The PDK used here is ASAP7 with modified .lib files: the timing, capacitance and power values were changed, while the .lef, .gds and wire RC files are unchanged. All results below are for the modified .lib, and differ from what the original PDK gives.

===== config.mk =====
export PLATFORM = asap7
export DESIGN_NAME = csr_access_unit
export DESIGN_NICKNAME = d
export VERILOG_FILES = /design/src/rtl/csr_access_unit.sv
export SDC_FILE = /design/constraint.sdc
export NUM_CORES = 1
export LEC_CHECK = 0
export BUFFER_PORTS_ARGS = -buffer_cell BUFx4_ASAP7_75t_R
export CORE_ASPECT_RATIO = 1.2
export CORE_MARGIN = 1
export CORE_UTILIZATION = 57
export CORNER = WC
export CTS_CLUSTER_DIAMETER = 8
export DETAILED_ROUTE_END_ITERATION = 12
export PLACE_DENSITY = 0.83
export SLEW_MARGIN = 20
export SYNTH_ARGS = -nofsm -noshare
export SYNTH_HDL_FRONTEND = slang
export SYNTH_SLANG_ARGS = --single-unit
export WC_NLDM_LIB_FILES = /design/modified/asap7sc7p5t_AO_RVT_SS_nldm_211120.lib /design/modified/asap7sc7p5t_INVBUF_RVT_SS_nldm_220122.lib /design/modified/asap7sc7p5t_OA_RVT_SS_nldm_211120.lib /design/modified/asap7sc7p5t_SIMPLE_RVT_SS_nldm_211120.lib /design/modified/asap7sc7p5t_SEQ_RVT_SS_nldm_220123.lib

===== constraint.sdc =====
# times in ps, capacitances in fF
create_clock -name clk -period 890 [get_ports clk]
set_clock_uncertainty 5 [all_clocks]
set_input_delay 178 -clock clk [delete_from_list [all_inputs] [get_ports clk]]
set_output_delay 178 -clock clk [all_outputs]
set_load 2 [all_outputs]

===== src/rtl/csr_access_unit.sv =====
// Initiator side of the CSR register-file port: sequences one Zicsr instruction through read, check, write, respond.
// Optional CSR_WARL_MASK_EN restricts mstatus writes to MIE/MPIE/MPP and clears mtvec[1:0].
module csr_access_unit #(
  parameter int PRV_CHECK = 1,
  parameter int XLEN      = 64
) (
  input  logic            clk,
  input  logic            rst,
  input  logic            req_valid,
  output logic            req_ready,
  input  logic [2:0]      req_op,
  input  logic [11:0]     req_csr,
  input  logic [XLEN-1:0] req_src,
  input  logic            req_rs1_nz,
  input  logic [1:0]      prvmode,
  output logic [11:0]     csr_addr,
  input  logic [XLEN-1:0] csr_rdata,
  output logic            csr_we,
  output logic [XLEN-1:0] csr_wd,
  output logic            resp_valid,
  input  logic            resp_ready,
  output logic [XLEN-1:0] resp_rdata,
  output logic            resp_illegal
);

  typedef enum logic [1:0] {IDLE, READ, WRITE, RESP} state_t;

  localparam int NUM_CSRS = 11;
  localparam logic [11:0] LEGAL_CSRS [NUM_CSRS] = '{
    12'h180, 12'h300, 12'h304, 12'h305, 12'h340, 12'h341,
    12'h342, 12'h343, 12'h344, 12'hB00, 12'hF14
  };

  state_t state_reg, state_next;

  logic [2:0]      op_reg;
  logic [11:0]     csr_reg;
  logic [XLEN-1:0] src_reg;
  logic            rs1_nz_reg;
  logic [XLEN-1:0] old_reg;
  logic [XLEN-1:0] wd_reg;
  logic            illegal_reg;

  logic [NUM_CSRS-1:0] addr_hit;
  logic            is_rw, is_rs, is_rc;
  logic            wr_intent;
  logic            prv_bad;
  logic            ro_bad;
  logic            illegal_now;
  logic [XLEN-1:0] operand;
  logic [XLEN-1:0] new_val;
  logic [XLEN-1:0] wd_val;

  genvar gi;
  generate
    for (gi = 0; gi < NUM_CSRS; gi++) begin : g_addr_hit
      assign addr_hit[gi] = (csr_reg == LEGAL_CSRS[gi]);
    end
  endgenerate

  // Decode of the latched request against the live read data (only consumed in READ)
  always_comb begin
    is_rw     = (op_reg[1:0] == 2'b01);
    is_rs     = (op_reg[1:0] == 2'b10);
    is_rc     = (op_reg[1:0] == 2'b11);
    wr_intent = is_rw | ((is_rs | is_rc) & rs1_nz_reg);
    operand   = op_reg[2] ? {{(XLEN-5){1'b0}}, src_reg[4:0]} : src_reg;
    if (is_rs)      new_val = csr_rdata | operand;
    else if (is_rc) new_val = csr_rdata & ~operand;
    else            new_val = operand;
    prv_bad     = (PRV_CHECK != 0) && (csr_reg[9:8] > prvmode);
    ro_bad      = wr_intent && (csr_reg[11:10] == 2'b11);
    illegal_now = (op_reg[1:0] == 2'b00) || !(|addr_hit) || prv_bad || ro_bad;
  end

`ifdef CSR_WARL_MASK_EN
  localparam logic [XLEN-1:0] MSTATUS_WR_MASK = XLEN'(16'h1888);
  always_comb begin
    wd_val = new_val;
    if (csr_reg == 12'h300)
      wd_val = (csr_rdata & ~MSTATUS_WR_MASK) | (new_val & MSTATUS_WR_MASK);
    else if (csr_reg == 12'h305)
      wd_val[1:0] = 2'b00;
  end
`else
  assign wd_val = new_val;
`endif

  always_ff @(posedge clk or posedge rst) begin
    if (rst) state_reg <= IDLE;
    else     state_reg <= state_next;
  end

  always_comb begin
    state_next = state_reg;
    case (state_reg)
      IDLE:    if (req_valid) state_next = READ;
      READ:    state_next = (wr_intent && !illegal_now) ? WRITE : RESP;
      WRITE:   state_next = RESP;
      RESP:    if (resp_ready) state_next = IDLE;
      default: state_next = IDLE;
    endcase
  end

  always_ff @(posedge clk or posedge rst) begin
    if (rst) begin
      op_reg      <= '0;
      csr_reg     <= '0;
      src_reg     <= '0;
      rs1_nz_reg  <= 1'b0;
      old_reg     <= '0;
      wd_reg      <= '0;
      illegal_reg <= 1'b0;
    end else begin
      if (state_reg == IDLE && req_valid) begin
        op_reg     <= req_op;
        csr_reg    <= req_csr;
        src_reg    <= req_src;
        rs1_nz_reg <= req_rs1_nz;
      end
      // Old value is zeroed here for illegal accesses so RESP just replays the register
      if (state_reg == READ) begin
        old_reg     <= illegal_now ? '0 : csr_rdata;
        wd_reg      <= wd_val;
        illegal_reg <= illegal_now;
      end
    end
  end

  always_comb begin
    req_ready    = 1'b0;
    csr_addr     = '0;
    csr_we       = 1'b0;
    csr_wd       = '0;
    resp_valid   = 1'b0;
    resp_rdata   = '0;
    resp_illegal = 1'b0;
    case (state_reg)
      IDLE:  req_ready = 1'b1;
      READ:  csr_addr  = csr_reg;
      WRITE: begin
        csr_addr = csr_reg;
        csr_we   = 1'b1;
        csr_wd   = wd_reg;
      end
      RESP: begin
        resp_valid   = 1'b1;
        resp_rdata   = old_reg;
        resp_illegal = illegal_reg;
      end
      default: ;
    endcase
  end

endmodule

===== asap7_excerpts/config.mk =====
# Excerpt of asap7/config.mk
# A value set with ?= is a default, which the design's own settings replace.
export DONT_USE_CELLS          = *x1p*_ASAP7* *xp*_ASAP7*
export DONT_USE_CELLS          += SDF* ICG*
export MIN_ROUTING_LAYER       ?= M2
export MIN_CLK_ROUTING_LAYER   ?= M4
export MAX_ROUTING_LAYER       ?= M7

===== asap7_excerpts/tech.lef =====
# Excerpt of asap7/lef/asap7_tech_1x_201209.lef
LAYER M1
  TYPE ROUTING ;
  DIRECTION VERTICAL ;
  PITCH 0.036 ;
  WIDTH 0.018 ;
END M1
LAYER M2
  TYPE ROUTING ;
  DIRECTION HORIZONTAL ;
  WIDTH 0.018 ;
  PITCH 0.045 0.036 ;
END M2
LAYER M3
  TYPE ROUTING ;
  DIRECTION VERTICAL ;
  PITCH 0.036 ;
  WIDTH 0.018 ;
END M3
LAYER M4
  TYPE ROUTING ;
  DIRECTION HORIZONTAL ;
  PITCH 0.048 ;
  WIDTH 0.024 ;
END M4
LAYER M5
  TYPE ROUTING ;
  DIRECTION VERTICAL ;
  PITCH 0.048 ;
  WIDTH 0.024 ;
END M5
LAYER M6
  TYPE ROUTING ;
  DIRECTION HORIZONTAL ;
  PITCH 0.064 ;
  WIDTH 0.032 ;
END M6
LAYER M7
  TYPE ROUTING ;
  DIRECTION VERTICAL ;
  PITCH 0.064 ;
  WIDTH 0.032 ;
  TYPE ROUTING ;
  DIRECTION VERTICAL ;
END M7
# Excerpt of asap7/lef/asap7sc7p5t_28_R_1x_220121a.lef
SITE asap7sc7p5t
  CLASS CORE ;
  SIZE 0.054 BY 0.270 ;
END asap7sc7p5t

===== asap7_excerpts/setRC.tcl =====
# Excerpt of asap7/setRC.tcl
# kohm/um and fF/um, for estimates until the routed wires are extracted.
set_layer_rc -layer M2 -resistance 4.62311E-02 -capacitance 1.84542E-01
set_layer_rc -layer M3 -resistance 3.63251E-02 -capacitance 1.53955E-01
set_layer_rc -layer M4 -resistance 2.03083E-02 -capacitance 1.89434E-01
set_layer_rc -layer M5 -resistance 1.93005E-02 -capacitance 1.71593E-01
set_layer_rc -layer M6 -resistance 1.18619E-02 -capacitance 1.76146E-01
set_layer_rc -layer M7 -resistance 1.25311E-02 -capacitance 1.47030E-01
set_wire_rc -signal -resistance 3.23151E-02 -capacitance 1.73323E-01
set_wire_rc -clock -resistance 5.13971E-02 -capacitance 1.44549E-01

===== asap7_excerpts/modified/cells.lib =====
/* modified .lib (not the original values) */
/* An excerpt, not the whole library; the values are the modified ones that the flow read. Cells:
   for some kinds of gate, the type with the most instances after synthesis of the first run. It
   also covers part of the worst setup path after layout of the first run. Delay tables are given
   for some arcs of that path, cut to the rows and columns near its slews and loads. Further tables
   are examples, with their first few index points only. All files have the units and conditions of
   the first. Other cells, attributes and tables are omitted. */
/* /design/modified/asap7sc7p5t_AO_RVT_SS_nldm_211120.lib (modified) */
library (asap7sc7p5t_AO_RVT_SS_nldm_211120) {
  delay_model : table_lookup;
  capacitive_load_unit (1,ff);
  leakage_power_unit : "1pW";
  time_unit : "1ps";
  voltage_unit : "1V";
  input_threshold_pct_fall : 50;
  input_threshold_pct_rise : 50;
  nom_voltage : 0.63;
  output_threshold_pct_fall : 50;
  output_threshold_pct_rise : 50;
  slew_lower_threshold_pct_fall : 10;
  slew_lower_threshold_pct_rise : 10;
  slew_upper_threshold_pct_fall : 90;
  slew_upper_threshold_pct_rise : 90;
  lu_table_template (delay_template_7x7_x1) {
    variable_1 : input_net_transition;
    variable_2 : total_output_net_capacitance;
  }
  cell (AO21x1_ASAP7_75t_R) {
    area : 0.08748;
    leakage_power () {
      value : 1627.48;
    }
    pin (Y) {
      direction : output;
      function : "(A1 * A2) + (B)";
      timing () {
        related_pin : "A1";
        timing_sense : positive_unate;
        timing_type : combinational;
        cell_rise (delay_template_7x7_x1) {
          index_1 ("5, 10");
          index_2 ("0.72, 1.44");
          values ( \
            "17.1713, 20.8252", \
            "18.05, 21.7061" \
          );
        }
      }
    }
    pin (A1) {
      direction : input;
      capacitance : 0.565957;
      rise_capacitance : 0.565957;
      fall_capacitance : 0.557766;
    }
    pin (A2) {
      direction : input;
      capacitance : 0.581077;
      rise_capacitance : 0.580815;
      fall_capacitance : 0.581077;
    }
    pin (B) {
      direction : input;
      capacitance : 0.582055;
      rise_capacitance : 0.577875;
      fall_capacitance : 0.582055;
    }
  }
}
/* /design/modified/asap7sc7p5t_INVBUF_RVT_SS_nldm_220122.lib (modified) */
library (asap7sc7p5t_INVBUF_RVT_SS_nldm_211120) {
  lu_table_template (delay_template_7x7_x1) {
    variable_1 : input_net_transition;
    variable_2 : total_output_net_capacitance;
  }
  power_lut_template (power_template_7x7_x1) {
    variable_1 : input_transition_time;
    variable_2 : total_output_net_capacitance;
  }
  cell (BUFx2_ASAP7_75t_R) {
    area : 0.0729;
    leakage_power () {
      value : 2319.66;
    }
    pin (Y) {
      direction : output;
      function : "A";
      timing () {
        related_pin : "A";
        timing_sense : positive_unate;
        timing_type : combinational;
        cell_rise (delay_template_7x7_x1) {
          index_1 ("80, 160, 320");
          index_2 ("23.04, 46.08");
          values ( \
            "100.103, 162.846", \
            "112.47, 175.095", \
            "129.502, 192.432" \
          );
        }
        cell_fall (delay_template_7x7_x1) {
          index_1 ("20, 40, 80, 160");
          index_2 ("11.52, 23.04, 46.08");
          values ( \
            "51.0078, 74.9141, 122.43", \
            "56.836, 80.6864, 128.17", \
            "66.9829, 90.8029, 137.822", \
            "80.4509, 104.425, 151.707" \
          );
        }
      }
      internal_power () {
        related_pin : "A";
        rise_power (power_template_7x7_x1) {
          index_1 ("5, 10");
          index_2 ("1.44, 2.88, 5.76");
          values ( \
            "0.201293, 0.210461, 0.217636", \
            "0.19851, 0.207371, 0.214623" \
          );
        }
      }
    }
    pin (A) {
      direction : input;
      capacitance : 0.552085;
      rise_capacitance : 0.552085;
      fall_capacitance : 0.551949;
    }
  }
  cell (BUFx4_ASAP7_75t_R) {
    area : 0.10206;
    pin (Y) {
      direction : output;
      function : "A";
      timing () {
        related_pin : "A";
        timing_sense : positive_unate;
        timing_type : combinational;
        cell_rise (delay_template_7x7_x1) {
          index_1 ("10, 20");
          index_2 ("2.88, 5.76, 11.52");
          values ( \
            "29.9566, 35.05, 43.8097", \
            "33.0463, 38.1278, 46.877" \
          );
        }
      }
    }
    pin (A) {
      direction : input;
      capacitance : 0.55741;
      rise_capacitance : 0.55741;
      fall_capacitance : 0.556592;
    }
  }
  cell (INVx1_ASAP7_75t_R) {
    area : 0.04374;
    leakage_power () {
      value : 1237.53;
    }
    pin (Y) {
      direction : output;
      function : "!A";
      timing () {
        related_pin : "A";
        timing_sense : negative_unate;
        timing_type : combinational;
        cell_rise (delay_template_7x7_x1) {
          index_1 ("5, 10, 20");
          index_2 ("0.72, 1.44, 2.88");
          values ( \
            "6.16034, 9.06645, 14.8048", \
            "7.25741, 10.1836, 15.9285", \
            "9.4302, 12.4179, 18.1757" \
          );
        }
      }
    }
    pin (A) {
      direction : input;
      capacitance : 0.491951;
      rise_capacitance : 0.491951;
      fall_capacitance : 0.491395;
    }
  }
}
/* /design/modified/asap7sc7p5t_OA_RVT_SS_nldm_211120.lib (modified) */
library (asap7sc7p5t_OA_RVT_SS_nldm_211120) {
  lu_table_template (delay_template_7x7_x1) {
    variable_1 : input_net_transition;
    variable_2 : total_output_net_capacitance;
  }
  cell (OA21x2_ASAP7_75t_R) {
    area : 0.10206;
    leakage_power () {
      value : 4991.36;
    }
    pin (Y) {
      direction : output;
      function : "(A1 * B) + (A2 * B)";
      timing () {
        related_pin : "A1";
        timing_sense : positive_unate;
        timing_type : combinational;
        cell_rise (delay_template_7x7_x1) {
          index_1 ("5, 10");
          index_2 ("1.44, 2.88");
          values ( \
            "22.044, 26.2796", \
            "23.1617, 27.4032" \
          );
        }
      }
    }
    pin (A1) {
      direction : input;
      capacitance : 0.389884;
      rise_capacitance : 0.386332;
      fall_capacitance : 0.389884;
    }
    pin (A2) {
      direction : input;
      capacitance : 0.412622;
      rise_capacitance : 0.412622;
      fall_capacitance : 0.41203;
    }
    pin (B) {
      direction : input;
      capacitance : 0.404022;
      rise_capacitance : 0.404022;
      fall_capacitance : 0.399416;
    }
  }
}
/* /design/modified/asap7sc7p5t_SIMPLE_RVT_SS_nldm_211120.lib (modified) */
library (asap7sc7p5t_SIMPLE_RVT_SS_nldm_211120) {
  lu_table_template (delay_template_7x7_x1) {
    variable_1 : input_net_transition;
    variable_2 : total_output_net_capacitance;
  }
  power_lut_template (power_template_7x7_x1) {
    variable_1 : input_transition_time;
    variable_2 : total_output_net_capacitance;
  }
  cell (AND2x2_ASAP7_75t_R) {
    area : 0.08748;
    pin (Y) {
      direction : output;
      function : "(A * B)";
      timing () {
        related_pin : "B";
        timing_sense : positive_unate;
        timing_type : combinational;
        cell_rise (delay_template_7x7_x1) {
          index_1 ("160, 320");
          index_2 ("1.44, 2.88");
          values ( \
            "49.4393, 54.3356", \
            "62.6673, 68.1112" \
          );
        }
      }
    }
    pin (A) {
      direction : input;
      capacitance : 0.357997;
      rise_capacitance : 0.357997;
      fall_capacitance : 0.349723;
    }
    pin (B) {
      direction : input;
      capacitance : 0.39231;
      rise_capacitance : 0.39191;
      fall_capacitance : 0.39231;
    }
  }
  cell (AND3x1_ASAP7_75t_R) {
    area : 0.08748;
    leakage_power () {
      value : 2502.95;
    }
    pin (Y) {
      direction : output;
      function : "(A * B * C)";
      internal_power () {
        related_pin : "C";
        rise_power (power_template_7x7_x1) {
          index_1 ("5, 10");
          index_2 ("0.72, 1.44, 2.88");
          values ( \
            "0.0872327, 0.0904743, 0.0938074", \
            "0.0851509, 0.0883205, 0.0916502" \
          );
        }
      }
    }
    pin (A) {
      direction : input;
      capacitance : 0.438934;
      rise_capacitance : 0.437637;
      fall_capacitance : 0.438934;
    }
    pin (B) {
      direction : input;
      capacitance : 0.408906;
      rise_capacitance : 0.408906;
      fall_capacitance : 0.401587;
    }
    pin (C) {
      direction : input;
      capacitance : 0.408274;
      rise_capacitance : 0.408274;
      fall_capacitance : 0.399541;
    }
  }
  cell (MAJx2_ASAP7_75t_R) {
    area : 0.13122;
    leakage_power () {
      value : 4251.23;
    }
    pin (Y) {
      direction : output;
      function : "(A * B) + (A * C) + (B * C)";
      timing () {
        related_pin : "A";
        timing_sense : positive_unate;
        timing_type : combinational;
        cell_rise (delay_template_7x7_x1) {
          index_1 ("5, 10");
          index_2 ("1.44, 2.88, 5.76");
          values ( \
            "27.9048, 33.0876, 42.0626", \
            "29.2472, 34.4155, 43.4014" \
          );
        }
      }
    }
    pin (A) {
      direction : input;
      capacitance : 0.400234;
      rise_capacitance : 0.400028;
      fall_capacitance : 0.400234;
    }
    pin (B) {
      direction : input;
      capacitance : 0.753286;
      rise_capacitance : 0.747238;
      fall_capacitance : 0.753286;
    }
    pin (C) {
      direction : input;
      capacitance : 0.635487;
      rise_capacitance : 0.635487;
      fall_capacitance : 0.634258;
    }
  }
  cell (NAND2x1_ASAP7_75t_R) {
    area : 0.08748;
    leakage_power () {
      value : 1499.25;
    }
    pin (Y) {
      direction : output;
      function : "(!A) + (!B)";
      timing () {
        related_pin : "A";
        timing_sense : negative_unate;
        timing_type : combinational;
        cell_rise (delay_template_7x7_x1) {
          index_1 ("5, 10, 20");
          index_2 ("0.72, 1.44, 2.88");
          values ( \
            "14.4924, 19.0877, 28.0847", \
            "16.0842, 20.719, 29.7534", \
            "19.5093, 24.116, 33.1506" \
          );
        }
      }
    }
    pin (A) {
      direction : input;
      capacitance : 0.971144;
      rise_capacitance : 0.971144;
      fall_capacitance : 0.937041;
    }
    pin (B) {
      direction : input;
      capacitance : 0.970666;
      rise_capacitance : 0.97057;
      fall_capacitance : 0.970666;
    }
  }
  cell (NOR2x1_ASAP7_75t_R) {
    area : 0.08748;
    leakage_power () {
      value : 1812.39;
    }
    pin (Y) {
      direction : output;
      function : "(!A * !B)";
      timing () {
        related_pin : "A";
        timing_sense : negative_unate;
        timing_type : combinational;
        cell_rise (delay_template_7x7_x1) {
          index_1 ("80, 160");
          index_2 ("11.52, 23.04");
          values ( \
            "78.1037, 133.761", \
            "93.4078, 149.174" \
          );
        }
      }
    }
    pin (A) {
      direction : input;
      capacitance : 0.921401;
      rise_capacitance : 0.89483;
      fall_capacitance : 0.921401;
    }
    pin (B) {
      direction : input;
      capacitance : 0.936541;
      rise_capacitance : 0.936541;
      fall_capacitance : 0.934852;
    }
  }
  cell (OR3x1_ASAP7_75t_R) {
    area : 0.08748;
    leakage_power () {
      value : 1730.51;
    }
    pin (Y) {
      direction : output;
      function : "(A) + (B) + (C)";
      timing () {
        related_pin : "A";
        timing_sense : positive_unate;
        timing_type : combinational;
        cell_rise (delay_template_7x7_x1) {
          index_1 ("5, 10");
          index_2 ("0.72, 1.44");
          values ( \
            "12.3205, 15.4417", \
            "13.4374, 16.574" \
          );
        }
      }
    }
    pin (A) {
      direction : input;
      capacitance : 0.422868;
      rise_capacitance : 0.422868;
      fall_capacitance : 0.422298;
    }
    pin (B) {
      direction : input;
      capacitance : 0.393395;
      rise_capacitance : 0.388318;
      fall_capacitance : 0.393395;
    }
    pin (C) {
      direction : input;
      capacitance : 0.393796;
      rise_capacitance : 0.386917;
      fall_capacitance : 0.393796;
    }
  }
  cell (TIEHIx1_ASAP7_75t_R) {
    area : 0.04374;
    leakage_power () {
      value : 1.68149;
    }
    pin (H) {
      direction : output;
      function : "1";
    }
  }
  cell (XOR2x1_ASAP7_75t_R) {
    area : 0.17496;
    leakage_power () {
      value : 6276.84;
    }
    pin (Y) {
      direction : output;
      function : "(A * !B) + (!A * B)";
      timing () {
        related_pin : "A";
        timing_sense : positive_unate;
        timing_type : combinational;
        when : "!B";
        cell_rise (delay_template_7x7_x1) {
          index_1 ("5, 10");
          index_2 ("0.72, 1.44, 2.88");
          values ( \
            "19.3223, 23.238, 30.7099", \
            "20.7224, 24.6364, 32.1043" \
          );
        }
      }
    }
    pin (A) {
      direction : input;
      capacitance : 1.11199;
      rise_capacitance : 1.11199;
      fall_capacitance : 1.0991;
    }
    pin (B) {
      direction : input;
      capacitance : 1.11806;
      rise_capacitance : 1.11806;
      fall_capacitance : 1.08141;
    }
  }
}
/* /design/modified/asap7sc7p5t_SEQ_RVT_SS_nldm_220123.lib (modified) */
library (asap7sc7p5t_SEQ_RVT_SS_nldm_220123) {
  lu_table_template (delay_template_7x7) {
    variable_1 : input_net_transition;
    variable_2 : total_output_net_capacitance;
  }
  power_lut_template (passive_power_template_7x1) {
    variable_1 : input_transition_time;
  }
  cell (DFFASRHQNx1_ASAP7_75t_R) {
    area : 0.37908;
    leakage_power () {
      value : 4364.79;
    }
    pin (QN) {
      direction : output;
      function : "IQN";
      timing () {
        related_pin : "CLK";
        timing_sense : non_unate;
        timing_type : rising_edge;
        cell_fall (delay_template_7x7) {
          index_1 ("5, 10, 20, 40");
          index_2 ("0.72, 1.44, 2.88, 5.76");
          values ( \
            "85.166, 95.0803, 110.128, 131.911", \
            "87.108, 97.0447, 112.095, 133.863", \
            "91.0317, 100.943, 115.999, 137.777", \
            "98.3514, 108.262, 123.328, 145.091" \
          );
        }
      }
    }
    pin (CLK) {
      direction : input;
      capacitance : 0.420963;
      rise_capacitance : 0.420963;
      fall_capacitance : 0.420394;
      internal_power () {
        when : "(!D * !RESETN * !SETN * !QN)";
        rise_power (passive_power_template_7x1) {
          index_1 ("5, 10");
          values ( \
            "0.409677, 0.406643" \
          );
        }
      }
    }
    pin (D) {
      direction : input;
      capacitance : 0.511977;
      rise_capacitance : 0.511977;
      fall_capacitance : 0.506042;
    }
    pin (RESETN) {
      direction : input;
      capacitance : 0.682904;
      rise_capacitance : 0.682904;
      fall_capacitance : 0.680034;
    }
    pin (SETN) {
      direction : input;
      capacitance : 0.995618;
      rise_capacitance : 0.995618;
      fall_capacitance : 0.995123;
    }
    ff (IQN,IQNN) {
      clear : "!SETN";
      clocked_on : "CLK";
      next_state : "!D";
      preset : "!RESETN";
    }
  }
}

Results with the modified .lib:
* Yosys cells after proc, flatten, opt, wreduce, memory -nomap -nowiden
Index checks and enable logic that the tools add are counted.
** Word-level totals
- Bits in registers :: 211
- Input port bits :: 150
- Output and inout bits :: 144
- Word-level logic and storage cells :: 63
** Cells by class
- Order comparisons :: 1
- Equal/unequal tests :: 20
- Mux-type cells :: 15
- Bitwise operators :: 6
- Reductions and logical operators :: 13
** Operator list (count)
- 64-bit two-way mux :: 6
- 12-bit by 10-bit == test with 1-bit output (second input constant) :: 8
- 64-bit AND :: 1
- 64-bit NOT :: 1
- 64-bit bitwise OR :: 1
- 12-bit == test (second input constant) :: 2
- 12-bit by 9-bit == test with 1-bit output (second input constant) :: 1
- 12-bit two-way mux :: 1
- 11-bit OR reduction :: 1
- 2-bit == test (second input constant) :: 5
- 2-bit case mux with 4 select lines :: 1
- 1-bit two-way mux :: 5
- 2-bit by 1-bit == test with 1-bit output (second input constant) :: 2
- 2-bit logical NOT :: 2
- 2-bit two-way mux :: 2
- 2-bit != test (second input constant) :: 2
- 1-bit logical AND :: 3
- 1-bit logical OR :: 3
- 2-bit > comparator :: 1
- 1-bit logical NOT :: 2
- 1-bit bitwise OR :: 2
- 2-bit AND reduction :: 1
- 2-bit OR reduction :: 1
- 1-bit AND :: 1

* Logic depth before layout (Yosys ltp)
Gate-level depths: netlist of the first run.
- Depth in word-level cells :: 10
- Mapped depth :: 9
- Gate-level depth less buffers :: 6

* Worst setup path after synthesis of the first run
OpenSTA, ideal clock, no wires.
- Path type :: register -> output
- Start :: register state_reg[1]
- End :: output csr_addr[10]
- Arrival time :: 309.9 ps
- Required time :: 707.0 ps
- Setup slack :: 397.1 ps
- Cell stages (with the launch flop) :: 6
- Path buffers :: 2
- Cells stage by stage :: DFFASRHQNx1 > NAND2x1 > BUFx2 > AND2x2 > BUFx2 > NOR2x1
** On the way
- Longest elaborated chain between the ends :: 3
- Elaborated cells between the ends (all ways) :: 4
- Classes of those cells :: 2 x eq/ne; 1 x mux; 1 x reduce/logical
** Ends and longest elaborated chain
- start: declaration :: line 34 : state_t state_reg, state_next;
- start signal: assignment :: line 91 : else state_reg <= state_next;
- 2-bit by 1-bit == test with 1-bit output / 2-bit == test (equally long branches) :: line 138 : case (state_reg)
- 2-bit OR reduction (no source line) *
- 12-bit two-way mux * :: line 138
- end: declaration :: line 16 : output logic [11:0] csr_addr,
Every way passes the cells marked *; elsewhere a longest branch is shown, timed or not.

* Worst setup path in the final report of the first run
- Start :: register state_reg[1]
- End :: output resp_rdata[51]
** On the way
- Longest elaborated chain between the ends :: 2
** Ends and longest elaborated chain
- 2-bit == test :: line 138
- 64-bit two-way mux :: line 138
- end: declaration :: line 22 : output logic [XLEN-1:0] resp_rdata,
No other way between the ends.

* The excerpt's cells in the synthesized netlist of the first run
** Instances and area
- BUFx2 :: count 304, total area 22.162 µm²
- DFFASRHQNx1 :: count 211, total area 79.986 µm²
- INVx1 :: count 205, total area 8.967 µm²
- AND3x1 :: count 184, total area 16.096 µm²
- OA21x2 :: count 139, total area 14.186 µm²
- AO21x1 :: count 74, total area 6.474 µm²
- AND2x2 :: count 70, total area 6.124 µm²
- OR3x1 :: count 64, total area 5.599 µm²
- NOR2x1 :: count 19, total area 1.662 µm²
- NAND2x1 :: count 12, total area 1.050 µm²
- XOR2x1 :: count 1, total area 0.175 µm²
- MAJx2 :: count 1, total area 0.131 µm²
- TIEHIx1 :: count 1, total area 0.044 µm²
- other types (12) :: count 159, total area 20.514 µm²
- total :: count 1444, total area 183.169 µm²

* Cell delays on the worst setup path of the routed design of the first run
Loads are pin plus wire capacitance. Wire resistance can move a delay away from a plain table lookup.
** Launch
- Path type :: register -> output
- Clock arrival at the launching flip-flop :: 114.2 ps
** Arc by arc
- DFFASRHQNx1 :: timing arc CLK to QN, edges rise to fall, input wire delay 0.0 ps, input transition 19.0 ps, load capacitance 2.20 fF, cell delay 108.5 ps, arrival at the output 222.7 ps
- BUFx2 :: timing arc A to Y, edges fall to fall, input wire delay 0.2 ps, input transition 57.0 ps, load capacitance 17.49 fF, cell delay 70.2 ps, arrival at the output 293.1 ps
- NOR2x1 :: timing arc A to Y, edges fall to rise, input wire delay 1.0 ps, input transition 88.0 ps, load capacitance 13.87 fF, cell delay 88.9 ps, arrival at the output 383.0 ps
- BUFx2 :: timing arc A to Y, edges rise to rise, input wire delay 1.1 ps, input transition 163.9 ps, load capacitance 24.17 fF, cell delay 106.2 ps, arrival at the output 490.2 ps
- AND2x2 :: timing arc B to Y, edges rise to rise, input wire delay 21.2 ps, input transition 176.7 ps, load capacitance 0.77 fF, cell delay 48.5 ps, arrival at the output 559.9 ps
- BUFx4 :: timing arc A to Y, edges rise to rise, input wire delay 0.1 ps, input transition 16.2 ps, load capacitance 2.22 fF, cell delay 30.7 ps, arrival at the output 590.6 ps
** End of the path
- Arrival time :: 590.8 ps
- Required time :: 707.0 ps
- Setup slack :: 116.2 ps

Results with the modified .lib:
==> metrics.md, run 1 <==
| Metric | Value |
|---|---|
| Top Metal Used | M5 |
| Port buffer count | about 290 |
| Pwr dens | 7720 nW/um^2 |
| I/O Pins | slightly below 300 |
| Flop2flop setup slack | ~300 ps |
| Starting DRT DRC Count | 284 |
| Core Area | approximately 320 um^2 |
| Die extent in y | ~22 um |
| Starting Density | between 50 and 60% |
| Std-Cell Rows | 72 |
| Post-detail-place hpwl | 2880 um |
| CTS tree | done |
| Post-DR wirelength/cell | ~2.3 um |
| Post-synthesis cell count | ~1.4k |
| Status | complete, no violations |
| Fraction of layout cells with a size suffix above 1 | 39.4% |
| TNS Setup | 0 ps |
| Gr usage total | between 10% and 20% |
| First-pass GRT wire length | about 6500 um |
| CTS Buf Count | 23 |
| Maximum clock frequency | about 1.3 GHz |
| GP Congestion | 0.599 |
| Worst Setup Path Type | flip-flop to primary output |
| Max-slew violations | 0 |
| Nets | ~1.8k |
| Hold-fix buffers, CTS | 0 |
| Final setup vio count | 0 |
| Routed length on M2 | ~1300 um |
| Vias in the first global route | 12.1k |
| M3 routed WL | approximately 2100 um |
| M4 wire length | approximately 600 um |
| Mapped Avg Cell Area | between 0.1 and 0.15 um^2 |
| N_diodes | 0 |
| Worst hold-check path type | input pin to async pin |
| Crit Path Max Fanout | 45 |
| Req. time, crit path | 707 ps |
| Hold Vio Cnt, Final | 0 |
| Number of synthesized register bits | roughly 210 |
| Synth top area share | between 40 and 50% |
| Fin crit share | slightly below 90% |
| Leading area contributor after synthesis | DFFASRHQNx1 |
| Syn-to-layout area delta | 15.2% |
| Netlist cell types | 25 |
| Number of remaining DRC errors | 0 |
| Synth warnings | 1 |
| Clk sinks | around 210 |
| Hold_ws | roughly 60 ps |
| Top cells by area, synth | DFFASRHQNx1 (44%), BUFx2 (12%), AND3x1 (8.8%) |
| Synth Cell Area | 183 um^2 |
| Grt ovf | 0 |
| Sequential area share after synthesis | between 40% and 50% |
| Worst vdd ir | roughly 0.0034 V |
| RSZ-0062 raised after global routing | no |
| Final period demand of the worst path | 774 ps |
| Final antenna-violating net count | 0 |
| Relative slew slack | between 10% and 20% |
| Vias per inst | roughly 7.2 |
| Final WL | 4240 um |
| Max cap viols | 0 |
| Htree depth | 1 |
| Max Root-Sink Buffers | 3 |
| Leakage | 3390 nW |
| Tightest Pin Transition | between 200 and 300 ps |
| Vias | ~13k |
| Clock root cell | BUFx4 |
| Post-CTS sizing | 0 |
| 1st-pass router iterations | 4 |
| Critical Path AT | ~590 ps |
| Largest net degree at the start of global routing | between 100 and 150 |
| Post-CTS setup buffers | 0 |
| Worst-Skew Late Latency | ~120 ps |
| Die X | ~18 um |
| Crit path capture type | primary output |
| CTS clk-pin slew, worst paths | 20 ps |
| CP Launch Type | flip-flop |
| Die area | 397 um^2 |
[synth_stat cells]
master	instances
DFFASRHQNx1	211
AND3x1	184
OR2x2	4
AND4x1	3
NAND2x1	12
BUFx3	2
BUFx2	304
AND5x1	1
OR3x1	64
TIEHIx1	1
OA211x2	68
MAJx2	1
AO22x1	25
XOR2x1	1
INVx2	1
OA21x2	139
OAI21x1	1
AOI21x1	8
BUFx12f	5
AO21x2	1
AND2x2	70
NOR2x1	19
AO21x1	74
INVx1	205
AO22x2	40
[cells in the final DEF, fill, tap and decap left out]
master	instances
BUFx4	296
DFFASRHQNx1	211
TIEHIx1	211
INVx1	210
AND3x1	184
OA21x2	139
AO21x1	74
AND2x2	70
OA211x2	68
OR3x1	64
AO22x2	40
AO22x1	25
BUFx8	20
NOR2x1	19
NAND2x1	12
AOI21x1	8
BUFx2	8
INVx2	4
OR2x2	4
BUFx12	4
AND4x1	3
BUFx10	3
BUFx16f	2
BUFx24	2
MAJx2	1
OAI21x1	1
XOR2x1	1
AND5x1	1
AO21x2	1
INVx4	1
BUFx5	1
BUFx6f	1
BUFx3	1
[layout make-up]
type                            count  area (um^2)
Tie cell                          211         9.23
Sequential cell                   211         80.0
Timing Repair Buffer              315         33.9
Multi-Input combinational cell    715         70.5
Clock buffer                       23         3.81
Inverter                          206         9.11
Fill cell                        1658          106
Clock inverter                      9        0.394
Tap cell                          144         4.20
[critical path, cell delays in order (launching register included)]
cell and delay [ps]:
DFFASRHQNx1 108, BUFx2 70, NOR2x1 89, BUFx2 106, AND2x2 49, BUFx4 31
[per-layer routing]
metal / vias up / global-route usage, %
M5: 0 / 3.82
M7: - / 0
M6: 0 / 0
M4: 197 / 4.25
M2: 7059 / 28.0
M3: 1182 / 25.9
M1: 4831 / -
[where the power goes]
group          leakage (nW)  internal [mW]  total [mW]  switching, mW
registers               540          0.616       0.654         0.0373
clock network          92.8         0.0965       0.166         0.0698
logic                  2760          0.525       0.808          0.280
total                  3390           1.24        1.63          0.387
[worst paths after layout]
check,start,endpoint,depth (start not counted)
max,state_reg[1]$_DFFE_PP0P_,resp_rdata[51],5
min,rst,old_reg[45]$_DFFE_PP0P_,2
max reg2reg,state_reg[1]$_DFFE_PP0P_,csr_reg[10]$_DFFE_PP0P_,8
min reg2reg,wd_reg[2]$_DFFE_PP0P_,wd_reg[2]$_DFFE_PP0P_,1
max in group asynchronous,rst,old_reg[2]$_DFFE_PP0P_,3
min in group clk,resp_ready,state_reg[1]$_DFFE_PP0P_,2
[through the flow]
stage / instances / utilization [%] / area [um^2] / power [mW] / worst slack (ps)
5_1_grt: 1834 / 66.6 / 211 / 1.67 / 87.8
6_report: 1834 / 66.6 / 211 / 1.63 / 116
4_1_cts: 1826 / 65.8 / 209 / 1.61 / 116
3_5_place_dp: 1794 / 64.5 / 204 / 1.45 / 241
3_3_place_gp: 1792 / 64.4 / 204 / 1.44 / 254
2_1_floorplan: 1654 / - / 192 / 1.50 / 104
[cells by family after synthesis]
family	count (synthesis)	share of synthesized area (%)
AOI/OAI and AO/OA	356	21.2
xor gates and xnor gates	1	0.0955
adders and majority gates	1	0.0716
buffers and inverters	517	17.8
DFF	211	43.7
other	1	0.0239
and+or+nand+nor	357	17.1
Power figures use the tool's default switching activity.
==> run 2, diff against run 1 <==
Settings changed: CORE_UTILIZATION 57 to 61, PLACE_DENSITY 0.83 to 0.88.
Clock period 890 ps to 898 ps, I/O delays scaled along.
Results with the modified .lib:
==> run 2 against run 1 <==
Final area up 0.46%. Wire length down 1.4%. Clock power up 14%. Die area down 5.9%. Critical path depth up 1. Total power up 1.1%. Worst setup slack better by 51 ps. Largest cell class unchanged.
==> metrics.md, run 2 (synthesized netlist as in run 1, its figures left out) <==
| Metric | Value |
|---|---|
| Status | complete, no violations (unchanged) |
| Total power | 1.65 mW (was 1.63 mW) |
| Tightest Pin Transition | 244 ps (was 286 ps) |
| Vias in the first global route | 12.4k (was 12.1k) |
| Switching share of power | 23.6% (was 23.8%) |
| Max cap viols | 0 (unchanged) |
| CTS tree | done (unchanged) |
| Port buffer count | 293 (unchanged) |
| Nets | 1834 (was 1833) |
| Sequential Power Share | 39.4% (was 40.2%) |
| Core Area | 298 um^2 (was 317 um^2) |
| Dpl cells | 1795 (was 1794) |
| Pre-CTS setup slack | 225 ps (was 241 ps) |
| CP Launch Point | state_reg[0]$_DFFE_PP0P_ (was state_reg[1]$_DFFE_PP0P_) |
| Starting Density | 61.5% (was 57.8%) |
| Std-Cell Rows | 70 (was 72) |
| Syn-to-layout area delta | 15.8% (was 15.2%) |
| Fin util | 71.2% (was 66.6%) |
| Most frequent cells in the layout | BUFx4 (296), DFFASRHQNx1 (211), TIEHIx1 (211) (unchanged) |
| Crit path capture type | primary output (unchanged) |
| Hold-fix buffers, CTS | 0 (unchanged) |
| Worst Setup Path Type | flip-flop to primary output (unchanged) |
| Hold Vio Cnt, Final | 0 (unchanged) |
| FF-to-FF Start | state_reg[0]$_DFFE_PP0P_ (was state_reg[1]$_DFFE_PP0P_) |
| RSZ-0062 raised after global routing | no (unchanged) |
| Worst vdd ir | 0.00413 V (was 0.00345 V) |
| GP Congestion | 0.591 (was 0.599) |
| Number of remaining DRC errors | 0 (unchanged) |
| Worst hold-check path type | input pin to async pin (unchanged) |
| Vias | 13.3k (about the same) |
| Post-DR wirelength/cell | 2.28 um (was 2.31 um) |
| Final antenna-violating net count | 0 (unchanged) |
| Pint | 1.25 mW (was 1.24 mW) |
| Max-slew violations | 0 (unchanged) |
| Leakage | 3420 nW (was 3390 nW) |
| Vias per inst | 7.25 (was 7.24) |
| Grt ovf | 0 (unchanged) |
| Gr usage total | 13.1% (was 12.6%) |
| Post-Layout Cell Count | 1836 (was 1834) |
| Htree depth | 1 (unchanged) |
| Post-CTS setup buffers | 0 (unchanged) |
| CP Launch Type | flip-flop (unchanged) |
| Crit Path Max Fanout | 62 (was 45) |
| Maximum clock frequency | about 1.4 GHz |
| 1st-pass router iterations | 6 (was 4) |
| Final WL | 4180 um (was 4240 um) |
| Largest net degree at the start of global routing | 130 (unchanged) |
| Clk sinks | 211 (unchanged) |
| I/O Pins | 294 (unchanged) |
| Req. time, crit path | 713 ps (was 707 ps) |
| CTS Buf Count | 23 (unchanged) |
| Filler cell count | 1447 (was 1658) |
| Die X | 17.8 um (was 18.4 um) |
| Switching Power | 0.388 mW (was 0.387 mW) |
| Relative slew slack | 23.7% (was 10.5%) |
| Depth of the most critical reg-to-reg path | 6 (was 8) |
| Fraction of layout cells with a size suffix above 1 | 39.6% (was 39.4%) |
| N_diodes | 0 (unchanged) |
| Pwr dens | 7760 nW/um^2 (was 7720 nW/um^2) |
| CP endpoint | csr_addr[10] (was resp_rdata[51]) |
| Critical Path AT | 546 ps (was 591 ps) |
| Starting DRT DRC Count | 315 (was 284) |
| Fin crit share | between 80% and 90% |
| Most common cell after layout, fill and taps aside | BUFx4 (unchanged) |
| Combinational share of power | 49.1% (was 49.6%) |
| Flop2flop setup slack | 187 ps (was 302 ps) |
| Worst-Skew Late Latency | 116 ps (was 115 ps) |
| TNS Setup | 0 ps (unchanged) |
| CTS clk-pin slew, worst paths | 21 ps (was 20 ps) |
| Final period demand of the worst path | about 730 ps |
| Critical R2R Capture | csr_reg[7]$_DFFE_PP0P_ (was csr_reg[10]$_DFFE_PP0P_) |
| First-pass GRT wire length | 6420 um (was 6500 um) |
| Post-CTS sizing | 0 (unchanged) |
| Setup WS post-layout | 168 ps (was 116 ps) |
| Clock root cell | BUFx4 (unchanged) |
| Final setup vio count | 0 (unchanged) |
| Clock power share | 11.5% (was 10.2%) |
| Max Root-Sink Buffers | 3 (unchanged) |
| Post-detail-place hpwl | 2870 um (was 2880 um) |
| Die extent in y | 21.0 um (was 21.6 um) |
| Die area | 374 um^2 (was 397 um^2) |
## run 2: changes by cell type in the layout (fill, tap and decap cells not counted), sizes merged
cell,previous run,this run
BUF,338,344
## run 2: critical path, stage by stage, from the launching register on
cell and delay, ps:
DFFASRHQNx1 97, BUFx3 96, INVx2 65, NAND2x1 38, AND2x2 64, NOR2x1 22, BUFx4 39
## run 2: cell type report
type / instances / area (um^2) / area share, %
clock buffer: 28 / 4.68 / 2.21
clock inverter: 9 / 0.394 / 0.186
inverter: 206 / 9.11 / 4.30
multi-input combinational: 715 / 70.5 / 33.2
sequential: 211 / 80.0 / 37.7
tap: 140 / 4.08 / 1.93
tie: 211 / 9.23 / 4.35
timing repair buffer: 316 / 34.1 / 16.1
## run 2: power groups by stage
stage / Clock [mW] / Combinational, mW / Sequential (mW)
floorplan: 0 / 0.835 / 0.652
CTS: 0.189 / 0.798 / 0.648
global placement: 0 / 0.772 / 0.654
detailed placement: 0 / 0.795 / 0.656
finish: 0.189 / 0.809 / 0.648
global route: 0.197 / 0.836 / 0.652
## run 2: worst min path at each step
stage / slack, ps / cells after the start / end
4_1_cts: 66 / 2 / state_reg[1]$_DFFE_PP0P_
2_1_floorplan: 77 / 1 / wd_reg[0]$_DFFE_PP0P_
3_3_place_gp: 80 / 1 / wd_reg[4]$_DFFE_PP0P_
3_5_place_dp: 80 / 1 / wd_reg[3]$_DFFE_PP0P_
5_1_grt: 52 / 2 / old_reg[43]$_DFFE_PP0P_
6_report: 60 / 2 / old_reg[43]$_DFFE_PP0P_
## run 2: metrics by stage
stage,hold slack (ps),area [um^2]
2_1_floorplan,77.3,192
3_3_place_gp,79.8,204
3_5_place_dp,80.5,205
4_1_cts,65.6,211
5_1_grt,51.6,212
6_report,60.2,212
## run 2: routing by layer
layer	routed length [um]	GRT usage (%)	vias up
M6	0	0	0
M5	244	4.35	2
M1	-	-	4838
M4	635	3.80	233
M2	1240	28.6	7003
M7	0	0	-
M3	2060	27.6	1236
==> run 3, diff against run 2 <==
Settings changed: CORE_UTILIZATION 61 to 51, PLACE_DENSITY 0.88 to 0.79.
Clock period 898 ps to 645 ps, I/O delays scaled along.
Results with the modified .lib:
==> run 3 against run 2 <==
First-iteration DRC count grew 19%. Worst hold slack worse by 47 ps. Wire length up 6.1%. Register-to-register slack got worse by 52 ps. Combinational power up 37%. Worst setup slack worse by 140 ps. Count of clock-buffer cells in the layout rose by 5. Core utilization down 11 points. Final area about the same. Non-clock buffer count rose by 1. Clock power grew 60%. Largest cell class unchanged. Largest power group unchanged.
==> metrics.md, run 3 (synthesized netlist as in run 1, its figures left out) <==
| Metric | Value |
|---|---|
| Starting Density | 51.8% (was 61.5%) |
| Post-detail-place hpwl | 3010 um (was 2870 um) |
| Worst path max stage delay | 139 ps (was 97 ps) |
| 1st-pass router iterations | 4 (was 6) |
| CTS clk-pin slew, worst paths | 20 ps (was 21 ps) |
| TNS Setup | 0 ps (unchanged) |
| Maximum clock frequency | ~1.6 GHz |
| CTS Buf Count | 24 (was 23) |
| Pint | 1.77 mW (was 1.25 mW) |
| Htree depth | 1 (unchanged) |
| Worst vdd ir | 0.00411 V (was 0.00413 V) |
| Req. time, crit path | 511 ps (was 713 ps) |
| Syn-to-layout area delta | 15.8% (about the same) |
| Std-Cell Rows | 76 (was 70) |
| Critical Path AT | 481 ps (was 546 ps) |
| Worst Setup Path Type | flip-flop to primary output (unchanged) |
| Die X | 19.3 um (was 17.8 um) |
| Max Root-Sink Buffers | 3 (unchanged) |
| Die area | 439 um^2 (was 374 um^2) |
| Max cap viols | 0 (unchanged) |
| Leakage | 3390 nW (was 3420 nW) |
| Pwr dens | 10900 nW/um^2 (was 7760 nW/um^2) |
| Crit-path slowest cell | DFFASRHQNx1 (unchanged) |
| Fin crit share | a little over nine tenths |
| I/O Pins | 294 (unchanged) |
| Post-DR wirelength/cell | 2.40 um (was 2.28 um) |
| Hold-fix buffers, CTS | 0 (unchanged) |
| Gr usage total | 12.1% (was 13.1%) |
| Post-CTS setup buffers | 0 (unchanged) |
| Vias in the first global route | 12.5k (was 12.4k) |
| Fin util | 60.0% (was 71.2%) |
| Most frequent cells in the layout | BUFx4 (296), DFFASRHQNx1 (211), TIEHIx1 (211) (unchanged) |
| Most common cell after layout, fill and taps aside | BUFx4 (unchanged) |
| Relative slew slack | 30.0% (was 23.7%) |
| Fraction of layout cells with a size suffix above 1 | 39.9% (was 39.6%) |
| Crit path capture type | primary output (unchanged) |
| M4 wire length | 588 um (was 635 um) |
| Vias per inst | 7.19 (was 7.25) |
| Final setup vio count | 0 (unchanged) |
| Flop2flop setup slack | 135 ps (was 187 ps) |
| Post-CTS sizing | 0 (unchanged) |
| Combinational share of power | 48.0% (was 49.1%) |
| Clk sinks | 211 (unchanged) |
| Core Area | 353 um^2 (was 298 um^2) |
| M3 routed WL | 2150 um (was 2060 um) |
| Nets | 1836 (was 1834) |
| Hold Vio Cnt, Final | 0 (unchanged) |
| Port buffer count | 293 (unchanged) |
| Clock root cell | BUFx4 (unchanged) |
| CP Launch Type | flip-flop (unchanged) |
| Worst-Skew Late Latency | 121 ps (was 116 ps) |
| Worst hold-check path type | input pin to flip-flop (was input pin to async pin) |
| Final WL | 4440 um (was 4180 um) |
| First-pass GRT wire length | 6760 um (was 6420 um) |
| Tightest Pin Transition | 224 ps (was 244 ps) |
| Critical Path, Cell by Cell | NAND2x1 > AND2x2 > NOR2x1 > BUFx4 (was BUFx3 > INVx2 > NAND2x1 > AND2x2 > NOR2x1 > BUFx4) |
| Area post-placement | 205 um^2 (about the same) |
| Sequential Power Share | 38.9% (was 39.4%) |
| Die extent in y | 22.8 um (was 21.0 um) |
| Total power | 2.32 mW (was 1.65 mW) |
| Vias | 13.3k (about the same) |
| CTS tree | done (unchanged) |
| Setup WS post-layout | 29.5 ps (was 168 ps) |
| Final period demand of the worst path | 615 ps |
| GP Congestion | 0.558 (was 0.591) |
| Switching Power | 0.546 mW (was 0.388 mW) |
| Status | complete, no violations (unchanged) |
| Starting DRT DRC Count | 374 (was 315) |
| Clock power share | 13.1% (was 11.5%) |
| N_diodes | 0 (unchanged) |
| Crit Path Max Fanout | 12 (was 62) |
| Switching share of power | 23.5% (was 23.6%) |
| Routed length on M2 | 1440 um (was 1240 um) |
| RSZ-0062 raised after global routing | no (unchanged) |
| Pre-CTS setup slack | 148 ps (was 225 ps) |
| Largest net degree at the start of global routing | 130 (unchanged) |
| Fin area | 212 um^2 (about the same) |
| Grt ovf | 0 (unchanged) |
| Max-slew violations | 0 (unchanged) |
| Number of remaining DRC errors | 0 (unchanged) |
| Final antenna-violating net count | 0 (unchanged) |
## run 3: changes by cell type in the layout (fill, tap and decap cells not counted), sizes merged
cell  previous run  this run
BUF            344       350
INV            215       213
## run 3: path summary, 6_finish.rpt
path / cells past startpoint / to / startpoint
max: 4 / csr_addr[4] / state_reg[0]$_DFFE_PP0P_
min: 2 / state_reg[1]$_DFFE_PP0P_ / resp_ready
max reg2reg: 5 / src_reg[57]$_DFFE_PP0P_ / state_reg[0]$_DFFE_PP0P_
min reg2reg: 1 / wd_reg[2]$_DFFE_PP0P_ / wd_reg[2]$_DFFE_PP0P_
max in group asynchronous: 4 / src_reg[34]$_DFFE_PP0P_ / rst
min in group asynchronous: 2 / src_reg[30]$_DFFE_PP0P_ / rst
## run 3: area by class of cell
type | count | area, um^2
fill | 1847 | 141
sequential | 211 | 80.0
multi-input combinational | 715 | 70.5
timing repair buffer | 317 | 32.9
tie | 211 | 9.23
inverter | 206 | 9.13
clock buffer | 33 | 5.67
tap | 152 | 4.43
clock inverter | 7 | 0.350
## run 3: through the flow
| step | instances | hold slack, ps |
|---|---|---|
| floorplan | 1654 | 77.3 |
| global placement | 1809 | 79.9 |
| detailed placement | 1809 | 80.5 |
| CTS | 1849 | 9.88 |
| global route | 1852 | 3.40 |
| finish | 1852 | 13.2 |
## run 3: power groups by stage
stage	clock (mW)	combinational, mW	sequential, mW
3_3_place_gp	0	1.09	0.911
3_5_place_dp	0	1.10	0.914
4_1_cts	0.304	1.10	0.903
5_1_grt	0.314	1.15	0.909
6_report	0.303	1.11	0.903
2_1_floorplan	0	1.16	0.906
## run 3: routing by layer
layer	part of all wire, %	GRT usage, %
M3	48	24.8
M5	5.7	4.33
M6	0	0
M7	0	0
M4	13	3.87
M2	33	26.7
## run 3: critical path: cells and delay by family (launching register included)
family | cells | cell delay (ps)
buffers and inverters | 1 | 39
DFF | 1 | 139
and+or+nand+nor | 3 | 177
